$ cat config.mk
export PLATFORM = asap7
export DESIGN_NAME = peripheral_uart_fifo
export DESIGN_NICKNAME = d
export VERILOG_FILES = /design/src/rtl/peripheral_uart_fifo.sv
export SDC_FILE = /design/constraint.sdc
export NUM_CORES = 1
export LEC_CHECK = 0
export BUFFER_PORTS_ARGS = -buffer_cell BUFx2_ASAP7_75t_R
export CAP_MARGIN = 20
export CORE_MARGIN = 1
export CORE_UTILIZATION = 47
export CORNER = TC
export CTS_CLUSTER_SIZE = 16
export DETAILED_ROUTE_END_ITERATION = 7
export HOLD_SLACK_MARGIN = 8.0
export PLACE_DENSITY_LB_ADDON = 0.25
export SYNTH_ARGS = -nofsm -noshare
export SYNTH_HDL_FRONTEND = slang
export SYNTH_SLANG_ARGS = --single-unit
export TNS_END_PERCENT = 1
$ cat constraint.sdc
# times in ps, capacitances in fF
create_clock -name clk -period 1460 [get_ports clk]
set_input_delay 73 -clock clk [delete_from_list [all_inputs] [get_ports clk]]
set_output_delay 73 -clock clk [all_outputs]
set_load 2 [all_outputs]
$ cat src/rtl/peripheral_uart_fifo.sv
// peripheral_uart_fifo
//   Memory-mapped UART with TX/RX FIFOs, a run-time baud divisor,
//   a configurable character width and sticky error flags.
//
// Ports
//   clk    system clock, all logic on posedge
//   rst    asynchronous active-high reset
//   d_in   16-bit write data from the processor
//   cs     block select
//   addr   4-bit register address
//   rd     read strobe (RXDATA pops one entry per cycle)
//   wr     write strobe
//   d_out  registered read data, holds until the next read
//   tx     serial output, idle high
//   rx     serial input, asynchronous to clk
//
// Registers: 0x0 TXDATA, 0x2 CTRL, 0x4 STATUS, 0x6 RXDATA, 0x8 DIV, 0xA COUNT
module peripheral_uart_fifo #(
  parameter int DATA_BITS   = 8,
  parameter int FIFO_DEPTH  = 8,
  parameter int DIV_DEFAULT = 434
) (
  input  logic        clk,
  input  logic        rst,
  input  logic [15:0] d_in,
  input  logic        cs,
  input  logic [3:0]  addr,
  input  logic        rd,
  input  logic        wr,
  output logic [15:0] d_out,
  output logic        tx,
  input  logic        rx
);

  localparam int AW = (FIFO_DEPTH > 1) ? $clog2(FIFO_DEPTH) : 1;
  localparam int CW = $clog2(FIFO_DEPTH + 1);
  localparam int BW = (DATA_BITS > 1) ? $clog2(DATA_BITS) : 1;
  localparam logic [BW-1:0] LAST_BIT = BW'(DATA_BITS - 1);
  localparam logic [CW-1:0] FULL_CNT = CW'(FIFO_DEPTH);

  typedef enum logic [1:0] {S_IDLE, S_START, S_DATA, S_STOP} uart_state_t;

  // bus decode
  logic wr_sel, rd_sel, wr_txdata, wr_ctrl, wr_div, rd_rxdata, flush, clr_err;

  assign wr_sel    = cs & wr;
  assign rd_sel    = cs & rd;
  assign wr_txdata = wr_sel && (addr == 4'h0);
  assign wr_ctrl   = wr_sel && (addr == 4'h2);
  assign wr_div    = wr_sel && (addr == 4'h8);
  assign rd_rxdata = rd_sel && (addr == 4'h6);
  assign flush     = wr_ctrl & d_in[3];
  assign clr_err   = wr_ctrl & d_in[2];

  // control and sticky flags
  logic        tx_en, rx_en;
  logic [15:0] div_reg;
  logic        tx_ovf, rx_ovf, frame_err;
  logic        tx_ovf_set, rx_ovf_set, frame_err_set;

  // set beats clear when both land in the same cycle
  always_ff @(posedge clk or posedge rst) begin
    if (rst) begin
      tx_en     <= 1'b1;
      rx_en     <= 1'b1;
      div_reg   <= 16'(DIV_DEFAULT);
      tx_ovf    <= 1'b0;
      rx_ovf    <= 1'b0;
      frame_err <= 1'b0;
    end else begin
      if (wr_ctrl) begin
        tx_en <= d_in[0];
        rx_en <= d_in[1];
      end
      if (wr_div) div_reg <= (d_in < 16'd4) ? 16'd4 : d_in;
      tx_ovf    <= tx_ovf_set    | (tx_ovf    & ~clr_err);
      rx_ovf    <= rx_ovf_set    | (rx_ovf    & ~clr_err);
      frame_err <= frame_err_set | (frame_err & ~clr_err);
    end
  end

  // TX FIFO
  logic [DATA_BITS-1:0] tx_mem [FIFO_DEPTH];
  logic [AW-1:0]        tx_wptr, tx_rptr;
  logic [CW-1:0]        tx_count;
  logic                 tx_full, tx_empty, tx_push, tx_pop;
  logic [DATA_BITS-1:0] tx_head;

  assign tx_full    = (tx_count == FULL_CNT);
  assign tx_empty   = (tx_count == '0);
  assign tx_head    = tx_mem[tx_rptr];
  // a same-cycle pop frees the slot the write needs
  assign tx_push    = wr_txdata && (!tx_full || tx_pop) && !flush;
  assign tx_ovf_set = wr_txdata && tx_full && !tx_pop && !flush;

  always_ff @(posedge clk or posedge rst) begin
    if (rst) begin
      tx_wptr  <= '0;
      tx_rptr  <= '0;
      tx_count <= '0;
    end else if (flush) begin
      tx_wptr  <= '0;
      tx_rptr  <= '0;
      tx_count <= '0;
    end else begin
      if (tx_push) tx_wptr <= tx_wptr + AW'(1);
      if (tx_pop)  tx_rptr <= tx_rptr + AW'(1);
      tx_count <= tx_count + CW'(tx_push) - CW'(tx_pop);
    end
  end

  always_ff @(posedge clk) begin
    if (tx_push) tx_mem[tx_wptr] <= d_in[DATA_BITS-1:0];
  end

  // TX FSM
  uart_state_t          tx_state, tx_state_next;
  logic [15:0]          tx_div, tx_baud;
  logic [BW-1:0]        tx_bit;
  logic [DATA_BITS-1:0] tx_shift;
  logic                 tx_bit_end, tx_can_start, tx_busy;

  assign tx_bit_end   = (tx_baud == tx_div - 16'd1);
  assign tx_can_start = tx_en && !tx_empty && !flush;
  assign tx_busy      = (tx_state != S_IDLE);

  always_ff @(posedge clk or posedge rst) begin
    if (rst) tx_state <= S_IDLE;
    else     tx_state <= tx_state_next;
  end

  // STOP may chain straight into START so queued frames have no gap
  always_comb begin
    tx_state_next = tx_state;
    tx_pop        = 1'b0;
    case (tx_state)
      S_IDLE:  if (tx_can_start) begin
                 tx_state_next = S_START;
                 tx_pop        = 1'b1;
               end
      S_START: if (tx_bit_end) tx_state_next = S_DATA;
      S_DATA:  if (tx_bit_end && tx_bit == LAST_BIT) tx_state_next = S_STOP;
      S_STOP:  if (tx_bit_end) begin
                 if (tx_can_start) begin
                   tx_state_next = S_START;
                   tx_pop        = 1'b1;
                 end else begin
                   tx_state_next = S_IDLE;
                 end
               end
      default: tx_state_next = S_IDLE;
    endcase
  end

  // tx is registered from the current state, so the line lags the FSM by one clock
  always_ff @(posedge clk or posedge rst) begin
    if (rst) begin
      tx_div   <= 16'(DIV_DEFAULT);
      tx_baud  <= '0;
      tx_bit   <= '0;
      tx_shift <= '0;
      tx       <= 1'b1;
    end else begin
      if (tx_pop) begin
        tx_shift <= tx_head;
        tx_div   <= div_reg;
        tx_baud  <= '0;
        tx_bit   <= '0;
      end else if (tx_state != S_IDLE) begin
        if (tx_bit_end) begin
          tx_baud <= '0;
          if (tx_state == S_DATA) begin
            tx_shift <= tx_shift >> 1;
            tx_bit   <= tx_bit + BW'(1);
          end
        end else begin
          tx_baud <= tx_baud + 16'd1;
        end
      end
      case (tx_state)
        S_START: tx <= 1'b0;
        S_DATA:  tx <= tx_shift[0];
        default: tx <= 1'b1;
      endcase
    end
  end

  // RX synchroniser and falling-edge detect
  logic rx_meta, rx_sync, rx_prev, rx_fall;

  always_ff @(posedge clk or posedge rst) begin
    if (rst) begin
      rx_meta <= 1'b1;
      rx_sync <= 1'b1;
      rx_prev <= 1'b1;
    end else begin
      rx_meta <= rx;
      rx_sync <= rx_meta;
      rx_prev <= rx_sync;
    end
  end

  assign rx_fall = rx_prev & ~rx_sync;

  // RX FIFO
  logic [DATA_BITS-1:0] rx_mem [FIFO_DEPTH];
  logic [AW-1:0]        rx_wptr, rx_rptr;
  logic [CW-1:0]        rx_count;
  logic                 rx_full, rx_empty, rx_done, rx_push, rx_pop;
  logic [DATA_BITS-1:0] rx_head, rx_shift;

  assign rx_full    = (rx_count == FULL_CNT);
  assign rx_empty   = (rx_count == '0);
  assign rx_head    = rx_mem[rx_rptr];
  assign rx_push    = rx_done && !rx_full && !flush;
  assign rx_ovf_set = rx_done && rx_full && !flush;
  assign rx_pop     = rd_rxdata && !rx_empty && !flush;

  always_ff @(posedge clk or posedge rst) begin
    if (rst) begin
      rx_wptr  <= '0;
      rx_rptr  <= '0;
      rx_count <= '0;
    end else if (flush) begin
      rx_wptr  <= '0;
      rx_rptr  <= '0;
      rx_count <= '0;
    end else begin
      if (rx_push) rx_wptr <= rx_wptr + AW'(1);
      if (rx_pop)  rx_rptr <= rx_rptr + AW'(1);
      rx_count <= rx_count + CW'(rx_push) - CW'(rx_pop);
    end
  end

  always_ff @(posedge clk) begin
    if (rx_push) rx_mem[rx_wptr] <= rx_shift;
  end

  // RX FSM
  uart_state_t   rx_state, rx_state_next;
  logic [15:0]   rx_div, rx_baud;
  logic [BW-1:0] rx_bit;
  logic          rx_start, rx_bit_end, rx_half;

  assign rx_bit_end = (rx_baud == rx_div - 16'd1);
  assign rx_half    = (rx_baud == (rx_div >> 1));

  always_ff @(posedge clk or posedge rst) begin
    if (rst) rx_state <= S_IDLE;
    else     rx_state <= rx_state_next;
  end

  // start bit is re-checked half a bit in to reject short glitches
  always_comb begin
    rx_state_next = rx_state;
    rx_start      = 1'b0;
    rx_done       = 1'b0;
    frame_err_set = 1'b0;
    case (rx_state)
      S_IDLE:  if (rx_en && rx_fall) begin
                 rx_state_next = S_START;
                 rx_start      = 1'b1;
               end
      S_START: if (rx_half) rx_state_next = rx_sync ? S_IDLE : S_DATA;
      S_DATA:  if (rx_bit_end && rx_bit == LAST_BIT) rx_state_next = S_STOP;
      S_STOP:  if (rx_bit_end) begin
                 rx_state_next = S_IDLE;
                 if (rx_sync) rx_done       = 1'b1;
                 else         frame_err_set = 1'b1;
               end
      default: rx_state_next = S_IDLE;
    endcase
  end

  // data bits shift in at the top so the first (LSB) bit ends at bit 0
  always_ff @(posedge clk or posedge rst) begin
    if (rst) begin
      rx_div   <= 16'(DIV_DEFAULT);
      rx_baud  <= '0;
      rx_bit   <= '0;
      rx_shift <= '0;
    end else if (rx_start) begin
      rx_div  <= div_reg;
      rx_baud <= '0;
      rx_bit  <= '0;
    end else begin
      case (rx_state)
        S_START: rx_baud <= rx_half ? 16'd0 : rx_baud + 16'd1;
        S_DATA:  if (rx_bit_end) begin
                   rx_baud  <= '0;
                   rx_shift <= {rx_sync, rx_shift[DATA_BITS-1:1]};
                   rx_bit   <= rx_bit + BW'(1);
                 end else begin
                   rx_baud <= rx_baud + 16'd1;
                 end
        S_STOP:  rx_baud <= rx_bit_end ? 16'd0 : rx_baud + 16'd1;
        default: rx_baud <= '0;
      endcase
    end
  end

  // read mux and registered read data
  logic [6:0]  status;
  logic [7:0]  tx_cnt8, rx_cnt8;
  logic [15:0] rd_data;

  assign status  = {frame_err, rx_ovf, tx_ovf, ~rx_empty, tx_busy, tx_empty, tx_full};
  assign tx_cnt8 = 8'(tx_count);
  assign rx_cnt8 = 8'(rx_count);

  always_comb begin
    rd_data = '0;
    case (addr)
      4'h2:    rd_data = {14'd0, rx_en, tx_en};
      4'h4:    rd_data = {9'd0, status};
      4'h6:    if (!rx_empty) rd_data = 16'(rx_head);
      4'h8:    rd_data = div_reg;
      4'hA:    rd_data = {rx_cnt8, tx_cnt8};
      default: rd_data = '0;
    endcase
  end

  always_ff @(posedge clk or posedge rst) begin
    if (rst)         d_out <= '0;
    else if (rd_sel) d_out <= rd_data;
  end

endmodule
* After elaboration in Yosys (flattened, before gate mapping)
Memories as Yosys holds them, arrays and structs flattened. Cells that the tools add are included.
Word-level totals: bits in registers 151, latch bits 0, bits in writable memories 128, ROM bits 0, input bits 26, output and inout bits 17, logic and storage cells 192, memories 2
Memory list:
- rx_mem | words 8, bits a word 8, rd ports 1, clocked after memory_dff 0, wr ports 1, line 206 | logic [DATA_BITS-1:0] rx_mem [FIFO_DEPTH];
- tx_mem | words 8, bits a word 8, rd ports 1, clocked after memory_dff 0, wr ports 1, line 83 | logic [DATA_BITS-1:0] tx_mem [FIFO_DEPTH];
Operators by class: add/subtract/negate cells 14, $mul 0, div/mod/pow operators 0, $lt $le $gt $ge 1, equality and inequality tests 26, shift operators 0, mux-type cells 59, bitwise logic cells 15, reduce and logical (&&, ||, !) cells 48
Operator list (number):
- $mux 16 | 7
- $pmux 16 s5 | 1
- $mux 3 | 15
- $mux 8 | 5
- $add 16x1->16 const B | 2
- $eq 16x16->1 | 2
- $pmux 16 s2 | 1
- $sub 16x1->16 const B | 2
- $logic_and 1x1->1 | 20
- $reduce_bool 2->1 | 10
- $add 3x1->3 const B | 6
- $mux 2 | 9
- $eq 16x15->1 | 1
- $eq 4x4->1 const B | 4
- $lt 16x3->1 const B | 1
- $ne 2x2->1 const B | 8
- $pmux 2 s4 | 2
- $mux 1 | 15
- $logic_not 4->1 | 3
- $add 4x1->4 | 2
- $and 1x1->1 | 8
- $eq 2x2->1 const B | 4
- $eq 4x3->1 const B | 2
- $mux 4 | 2
- other kinds (14) | 31

* Depth between registers and ports, before layout
Gate-level depths: netlist of the first run.
word-level depth 14, depth in mapped cells 14, mapped depth without buffers 12

* Least setup slack after synthesis of the first run
OpenSTA, ideal clock, no wires.
path type register to register, from register rx_div[2], to register rx_count[2], setup time 23.8 ps, data arrival time 470.1 ps, required time 1436.2 ps, path slack 966.1 ps, stages on the path, launching flop included 15, path buffers 2, period minus slack after synthesis 493.9 ps, cells stage by stage DFFASRHQNx1 -> BUFx4f -> AND5x2 -> AND4x1 -> AND3x1 -> XNOR2x2 -> NOR3x1 -> AND4x1 -> BUFx3 -> XNOR2x2 -> OR2x2 -> FAx1 -> XNOR2x2 -> XNOR2x2 -> NOR2x1
Between the ends: longest elaborated chain between the ends 9
Ends and longest elaborated chain:
- from (decl) | line 241 | logic [15:0] rx_div, rx_baud;
- from (signal assigned) | line 278 | rx_div <= 16'(DIV_DEFAULT);
- from (signal assigned) | line 283 | rx_div <= div_reg;
- $sub 16x1->16 | line 245 | assign rx_bit_end = (rx_baud == rx_div - 16'd1);
- $eq 16x16->1 | line 245
- $mux 1 | line 266 | S_STOP: if (rx_bit_end) begin
- $mux 1 | line 259 | case (rx_state)
- $logic_and 1x1->1 (2 in series) | line 215 | assign rx_push = rx_done && !rx_full && !flush;
- $add 4x1->4 | line 231 | rx_count <= rx_count + CW'(rx_push) - CW'(rx_pop);
- $sub 4x1->4 | line 231
- $mux 4 | line 224 | end else if (flush) begin
- to (signal assigned) | line 231
- to (decl) | line 208 | logic [CW-1:0] rx_count;
No other way between the ends. A chain may end at the register's enable or synchronous reset.

* Worst setup path after layout of the first run
Ends and elaborated chain as after synthesis.

==> impl_metrics.toml, run 1 <==
[cts]
clock_latency_ps = 94
tritoncts = "built"
root_buffer = "BUFx8"
clkTransAtPathRegs_ps = 16
cts_buffers = 21
cts_sinks = 279
clockBufferDepth = 3
htree_num_levels = 1
post_cts_resized = 0

[synth]
yosysUniqueCellTypes = 41
async_reset_ff_share_pct = 54.1
syn_area_per_cell_um2 = 0.135
synth_cells = 1673
syn_area_um2 = 226
yosys_warnings = 1
synth_flop_cell = "DFFASRHQNx1"
ys_ff_latch = 279
seq_area_frac_synth_pct = 41.9

[setup_path]
worstSetupPathType = "reg2reg"
cp-start-kind = "flop"
critPathCaptureType = "flop"
critPathArrivalTime_ps = 713
crit_top_cell = "XNOR2x2"
slowest_stage = "AND4x1"
cp_slowest_stage_delay_ps = 108
crit_path_max_fanout = 17
crit_chain = "AND5x2 -> AND4x1 -> AND3x1 -> XNOR2x2 -> NOR3x1 -> AND4x1 -> XNOR2x2 -> OR2x2 -> FAx1 -> XNOR2x2 -> XNOR2x2 -> NOR2x1"
required_ps = 1532

[timing]
setup_tns_ps = 0
finalMaxSlewViolations = 0
finalHoldViolCount = 0
slew_headroom_pct = 21.3
setup_violations = 0
fin_crit_ps = 641
fmax_mhz = 1560
tightest_slew_ps = 252
finalCritPeriodShare_pct = 43.9
rsz0062_at_grt = "false"
fin_skew_ps = 10.6

[drt]
drtAntennaViolNets = 0
drcViolationCount = 0
drt_iter0_markers = 436
dr_total_vias = 15200
avgRoutedWirePerCell_um = 2.37
firstDrtPassIters = 4
viasPerCell = 7.80
routed_wl_um = 4630

[floorplan]
fp.dieW_um = 23.9
rows = 80
die-area_um2 = 572
start_util_pct = 47.8
pin_count = 43
dieHeight_um = 23.9
coreArea_um2 = 472

[power]
p_leak_nw = 200
p_per_area_nw_per_um2 = 2990
ir_drop_mv = 2.06

[grt]
grt_start_max_net_pins = 79
use_m3_pct = 20.0
gr-usage-m4_pct = 1.58
busiest_layer = "M2"
grt-ovfl-total = 0
track_usage_pct = 9.70
grt_pass1_vias = 13300
grt_first_pass_wirelength_um = 7170
grt.m2_usage_pct = 24.2

[cells_and_area]
n_antenna_cell = 0
area_delta_synth_final_pct = 6.06
final_common_cell = "NAND2x1"
reg_top3 = "rx_mem (64), tx_mem (64)"
drive_gt1_share_pct = 28.3
fillers = 2401
utilization_pct = 50.7
most-common-layout-cells = "176 x NAND2x1, 175 x INVx1, 151 x DFFASRHQNx1, 151 x TIEHIx1, 130 x OA21x2"
final_nets = 1809

[status]
status = "finished, final reports clean"

[placed_design]
hpwlAfterDp_um = 3240
gp_congestion = 0.586
io_buffers = 42

[hold_path]
hold_class = "in2async"

[run]
drv_cap = 0
-- Yosys cell counts, types with 7 or more instances --
cell / number / share of area (%)
XNOR2x2: 42 / 3.0
BUFx2: 96 / 3.1
AND3x1: 96 / 3.7
AOI21x1: 93 / 4.8
AND4x1: 28 / 1.3
DFFHQNx1: 128 / 17
OAI21x1: 24 / 1.2
OR4x1: 26 / 1.2
OA21x2: 130 / 5.9
BUFx3: 18 / 0.70
INVx1: 176 / 3.4
AND2x2: 86 / 3.3
NOR2x1: 26 / 1.0
OR5x1: 7 / 0.36
OR2x2: 30 / 1.2
AO21x1: 81 / 3.1
OA211x2: 79 / 4.1
AND5x1: 16 / 0.83
NAND2x1: 176 / 6.8
NAND3x1: 7 / 0.50
DFFASRHQNx1: 151 / 25
XOR2x2: 36 / 2.6
OAI22x1: 7 / 0.45
OR3x1: 72 / 2.8
-- through the flow --
stage	area [µm²]	setup slack, ps	instances	hold WS (ps)	total power, mW
final	239	819	1954	10.1	0.715
after global placement	231	830	1908	51.3	0.532
after global routing	239	805	1954	11.6	0.738
after floorplan	232	778	1823	46.6	0.515
after CTS	239	825	1953	8.73	0.716
after detailed placement	231	824	1908	51.9	0.534
-- critical path, delay by kind of cell, from the launching register on --
| family | cells | cell delay (ps) |
|---|---|---|
| AND/OR/NAND/NOR | 7 | 327 |
| XOR/XNOR | 4 | 166 |
| flip-flops | 1 | 97 |
| adder cells (fa/ha/maj) | 1 | 24 |
-- area by class of cell --
type / instances / area, µm² / area share, %
sequential: 279 / 94.6 / 39.5
clock inverter: 2 / 0.496 / 0.207
inverter: 176 / 7.74 / 3.23
tie: 151 / 6.60 / 2.76
clock buffer: 34 / 7.25 / 3.03
timing repair buffer: 56 / 4.20 / 1.75
multi-input combinational: 1096 / 114 / 47.6
tap: 160 / 4.67 / 1.95
-- report_power, final --
part,internal (mW),leakage (nW),switching [mW]
Sequential,0.256,54.1,0.0551
Clock,0.101,11.2,0.0835
Combinational,0.118,135,0.101
-- final timing paths --
path | start | end | slack, ps | cells past startpoint
worst max register to register | rx_div[2] | rx_count[2] | 819 | 12
worst max-delay path | rx_div[2] | rx_count[2] | 819 | 12
max in group asynchronous | rst | rx_div[5] | 1239 | 3
min in group clk | rx | rx_meta | 18 | 3
worst min register to register | rx_meta | rx_sync | 45 | 1
worst min-delay path | rst | d_out[4] | 10 | 2
-- routing by layer --
layer | wire [µm] | part of all wire [%] | up-vias
M1 | - | - | 5721
M2 | 1870 | 40 | 8703
M3 | 2280 | 49 | 749
M4 | 381 | 8.2 | 76
M5 | 97 | 2.1 | 0
M6 | 0 | 0 | 0
M7 | 0 | 0 | -
-- what timing repair did --
action | 4_1_cts | 5_1_grt
endpoints found under the hold margin | 8 | 1
hold buffers | 9 | 1
setup buffers | 0 | 0
-- cell families after synthesis --
family / after synthesis / synth area share (%)
XOR/XNOR: 78 / 5.54
AO/OA/AOI/OAI: 439 / 21.3
AND/OR/NAND/NOR: 577 / 23.5
buffers and inverters: 297 / 7.63
adder cells (fa/ha/maj): 2 / 0.181
flip-flops: 279 / 41.9
other: 1 / 0.0194
Note: power is estimated with default switching activity, not from simulation.
==> run 2: changes to the inputs <==
==> constraint.sdc (replaced) <==
# times in ps, capacitances in fF
create_clock -name clk -period 520 [get_ports clk]
set_input_delay 26 -clock clk [delete_from_list [all_inputs] [get_ports clk]]
set_output_delay 26 -clock clk [all_outputs]
set_load 2 [all_outputs]
==> impl_metrics.toml, run 2 (same netlist as run 1, synthesis figures left out) <==
[cells_and_area]
final_common_cell = "NAND2x1"
instances_no_fill = 2051
drive_gt1_share_pct = 31.9
final_nets = 1906
most-common-layout-cells = "176 x NAND2x1, 175 x INVx1, 151 x DFFASRHQNx1, 151 x TIEHIx1, 130 x OA21x2"
reg_top3 = "rx_mem (64), tx_mem (64)"
fin_area_um2 = 247
n_antenna_cell = 0
area_delta_synth_final_pct = 9.54

[setup_path]
r2r_cells = 11
cp.depth = 11
crit_path_max_fanout = 54
r2r_slack_ps = -5
crit_chain = "AND4x2 -> BUFx3 -> AND2x2 -> XNOR2x2 -> AO22x1 -> AND3x1 -> AOI21x1 -> OAI21x1 -> BUFx6f -> NAND2x1 -> OA21x2"
critPathArrivalTime_ps = 602
worstSetupPathType = "reg2reg"
crit_family = "simple AND/OR/NAND/NOR gates"
critPathCaptureType = "flop"
cp_slowest_stage_delay_ps = 72
required_ps = 598
slowest_stage = "DFFASRHQNx1"
cp-start-kind = "flop"
path_buf_inv = 2

[drt]
wl_m4_um = 377
dr_total_vias = 15700
drcViolationCount = 0
drtAntennaViolNets = 0
firstDrtPassIters = 4
wl_m3_um = 2410
top_layer = "M6"
avgRoutedWirePerCell_um = 2.35
drt_iter0_markers = 322
routed_wl_um = 4830
viasPerCell = 7.64
wl_m2_um = 1950

[timing]
finalCritPeriodShare_pct = 101
finalMaxSlewViolations = 0
fmax_mhz = 1910
slew_headroom_pct = 10.5
hold_ws_ps = 13.7
tightest_slew_ps = 286
setup_violations = 7
fin_ws_ps = -4.55
fin_crit_ps = 525
finalHoldViolCount = 0
rsz0062_at_grt = "false"
fin_skew_ps = 9.76

[floorplan]
fp.dieW_um = 23.9
pin_count = 43
rows = 80
coreArea_um2 = 472
start_util_pct = 47.8
die-area_um2 = 572
dieHeight_um = 23.9

[grt]
track_usage_pct = 10.1
grt_start_max_net_pins = 79
grt_first_pass_wirelength_um = 7420
grt_pass1_vias = 13800
grt-ovfl-total = 0

[placed_design]
dp.cells = 1945
gp_congestion = 0.582
hpwlAfterDp_um = 3330
io_buffers = 42
pre_cts_slack_ps = 22.9
placed_area_um2 = 234

[status]
violations = "setup timing"
status = "finished, violations left"

[cts]
clkTransAtPathRegs_ps = 15
clockBufferDepth = 3
post_cts_resized = 0
cts_buffers = 21
htree_num_levels = 1
clock_latency_ps = 93
tritoncts = "built"
cts_sinks = 279
root_buffer = "BUFx8"

[power]
p_total_mw = 2.05
ir_drop_mv = 4.88
p_leak_nw = 212
p_per_area_nw_per_um2 = 8270

[hold_path]
hold_class = "in2reg"
min_path_cells = 4

[run]
drv_cap = 0
[run 2: cell types whose count changed in the layout (fill, tap and decap cells not counted), sizes merged]
cell	previous run	this run
BUF	90	187
[run 2: through the flow]
| step | TNS [ps] | utilization, % |
|---|---|---|
| floorplan | 0 | - |
| global placement | 0 | 49.6 |
| detailed placement | 0 | 49.6 |
| CTS | 0 | 52.2 |
| global route | 0 | 52.4 |
| finish | -26.4 | 52.4 |
[run 2: path summary, 6_finish.rpt]
kind	end	start
max	tx_mem[0][1]	tx_div[0]
min	tx_mem[2][3]	d_in[3]
max reg2reg	tx_mem[0][1]	tx_div[0]
min reg2reg	rx_sync	rx_meta
max in group asynchronous	rx_meta	rst
min in group asynchronous	div_reg[3]	rst
[run 2: layout make-up]
cell class | instances | area (µm²)
clock buffer | 34 | 7.25
clock inverter | 2 | 0.496
fill | 2425 | 225
inverter | 176 | 7.74
multi-input combinational | 1096 | 114
sequential | 279 | 94.6
tap | 160 | 4.67
tie | 151 | 6.60
timing repair buffer | 153 | 12.1
[run 2: power breakdown]
| part | total [mW] | leakage [nW] | internal [mW] | switching, mW |
|---|---|---|---|---|
| clock | 0.520 | 11.2 | 0.284 | 0.236 |
| combinational | 0.686 | 147 | 0.356 | 0.329 |
| sequential | 0.840 | 54.1 | 0.720 | 0.120 |
[run 2: metal layers]
metal  global-route usage [%]  vias to the layer above
M7                          0                        -
M6                          0                        0
M5                       1.34                        3
M4                       1.61                       55
M3                       20.8                      779
M2                       25.4                     8917
M1                          -                     5915
[run 2: what timing repair did]
| action | in CTS | in global routing |
|---|---|---|
| setup buffers | 0 | 5 |
| endpoints found under the hold margin | 141 | 3 |
| hold buffers | 64 | 1 |
| endpoints found under the setup margin | 0 | 14 |
[run 2: tightest hold or removal path: stages]
cell and delay [ps]:
BUFx2 15, BUFx2 24, BUFx2 28, OA21x2 25
==> run 3: changes to the inputs <==
--- a/config.mk
+++ b/config.mk
@@ -8,7 +8,7 @@
 export BUFFER_PORTS_ARGS = -buffer_cell BUFx2_ASAP7_75t_R
 export CAP_MARGIN = 20
 export CORE_MARGIN = 1
-export CORE_UTILIZATION = 47
+export CORE_UTILIZATION = 40
 export CORNER = TC
 export CTS_CLUSTER_SIZE = 16
 export DETAILED_ROUTE_END_ITERATION = 7
==> impl_metrics.toml, run 3 (same netlist as run 1, synthesis figures left out) <==
[timing]
slew_headroom_pct = 33.7
rsz0062_at_grt = "false"
fin_crit_ps = 499
finalMaxSlewViolations = 0
tightest_slew_ps = 212
fmax_mhz = 2000
setup_violations = 0
finalHoldViolCount = 0
fin_skew_ps = 10.5
fin_ws_ps = 20.5
setup_tns_ps = 0
finalCritPeriodShare_pct = 96.1

[hold_path]
min_path_cells = 5
hold_class = "in2reg"

[cells_and_area]
reg_top3 = "rx_mem (64), tx_mem (64)"
most-common-layout-cells = "176 x NAND2x1, 175 x INVx1, 151 x DFFASRHQNx1, 151 x TIEHIx1, 130 x OA21x2"
multi_input_area_um2 = 114
final_common_cell = "NAND2x1"
fin_area_um2 = 247
n_antenna_cell = 0
final_nets = 1901
instances_no_fill = 2058
regArea_um2 = 94.6
area_delta_synth_final_pct = 9.39
drive_gt1_share_pct = 31.7
fillers = 2755

[cts]
cts_buffers = 21
cts_sinks = 279
clockBufferDepth = 3
postCtsHoldBufs = 67
post_cts_resized = 0
clkTransAtPathRegs_ps = 14
htree_num_levels = 1
root_buffer = "BUFx8"
tritoncts = "built"
clock_latency_ps = 93
cts_setup_buffers = 0

[power]
ir_drop_mv = 2.46
swShare_pct = 33.5
p_leak_nw = 211
p_comb_share_pct = 33.5
power.clock.fraction_pct = 25.3
switchingPower_mw = 0.683
power.internal_mw = 1.36
p_per_area_nw_per_um2 = 8260
seq_power_share_pct = 41.3

[setup_path]
crit_path_max_fanout = 31
required_ps = 605
cp-start-kind = "flop"
r2r_slack_ps = 21
r2r_cells = 11
critPathArrivalTime_ps = 584
worstSetupPathType = "reg2reg"
critPathCaptureType = "flop"

[floorplan]
start_util_pct = 40.5
pin_count = 43
dieHeight_um = 25.8
rows = 87
fp.dieW_um = 25.8
die-area_um2 = 664
coreArea_um2 = 557

[status]
status = "finished, final reports clean"

[placed_design]
pre_cts_slack_ps = 36.7
gp_congestion = 0.596
hpwlAfterDp_um = 3470
dp.cells = 1957
placed_area_um2 = 235
io_buffers = 42

[grt]
grt_pass1_vias = 13900
track_usage_pct = 8.95
grt_start_max_net_pins = 57
grt_first_pass_wirelength_um = 7670
grt-ovfl-total = 0

[drt]
drt_iter0_markers = 392
routed_wl_um = 5020
drcViolationCount = 0
dr_total_vias = 15700
firstDrtPassIters = 6
viasPerCell = 7.62
avgRoutedWirePerCell_um = 2.44
drtAntennaViolNets = 0

[run]
drv_cap = 0
[run 3: cell count changes in the layout (fill, tap and decap cells not counted)]
cell / before / now
BUFx3: 42 / 34
BUFx2: 120 / 119
BUFx4f: 0 / 1
BUFx6f: 4 / 5
CKINVDCx6p67: 1 / 0
INVx6: 0 / 1
[run 3: through the flow]
step,util [%],hold slack [ps],power [mW]
2_1_floorplan,-,15.6,1.44
3_3_place_gp,42.1,31.6,1.52
3_5_place_dp,42.1,32.2,1.52
4_1_cts,44.4,8.23,2.04
5_1_grt,44.4,8.84,2.11
6_report,44.4,11.2,2.04
[run 3: path summary, 6_finish.rpt]
check,end,start
setup / recovery,tx_mem[2][3],tx_div[2]
hold / removal,tx_en,wr
setup reg to reg,tx_mem[2][3],tx_div[2]
hold reg to reg,rx_sync,rx_meta
max in group asynchronous,tx,rst
min in group asynchronous,rx_div[4],rst
[run 3: power groups by stage]
stage,registers (mW),logic [mW],clock network [mW]
final,0.842,0.682,0.516
after global placement,0.854,0.663,0
after global routing,0.849,0.715,0.543
after floorplan,0.813,0.631,0
after detailed placement,0.856,0.667,0
after CTS,0.841,0.681,0.523
[run 3: layout make-up]
| type | instances | share of cell area (%) |
|---|---|---|
| repair buffers | 148 | 4.72 |
| flip-flops and latches | 279 | 38.3 |
| clock inverters | 2 | 0.106 |
| well taps | 174 | 2.05 |
| tie cells | 151 | 2.67 |
| multi-input cells | 1096 | 46.1 |
| inverters | 176 | 3.13 |
| clock buffers | 32 | 2.89 |
[run 3: layer usage]
metal	vias to the layer above	routed length [µm]	GRT usage, %
M4	69	390	1.48
M6	0	1	0
M5	2	98	1.46
M2	8931	2020	21.9
M7	-	0	0
M1	5903	-	-
M3	771	2510	18.5
[run 3: critical path, cell delays in order, from the launching register on]
cell and delay, ps:
DFFASRHQNx1 71, AND4x2 69, AND5x1 56, AO21x1 24, AND5x1 40, AND3x1 31, AOI21x1 24, OAI21x1 25
BUFx3 48, NAND2x1 38, OA21x2 36, BUFx2 19
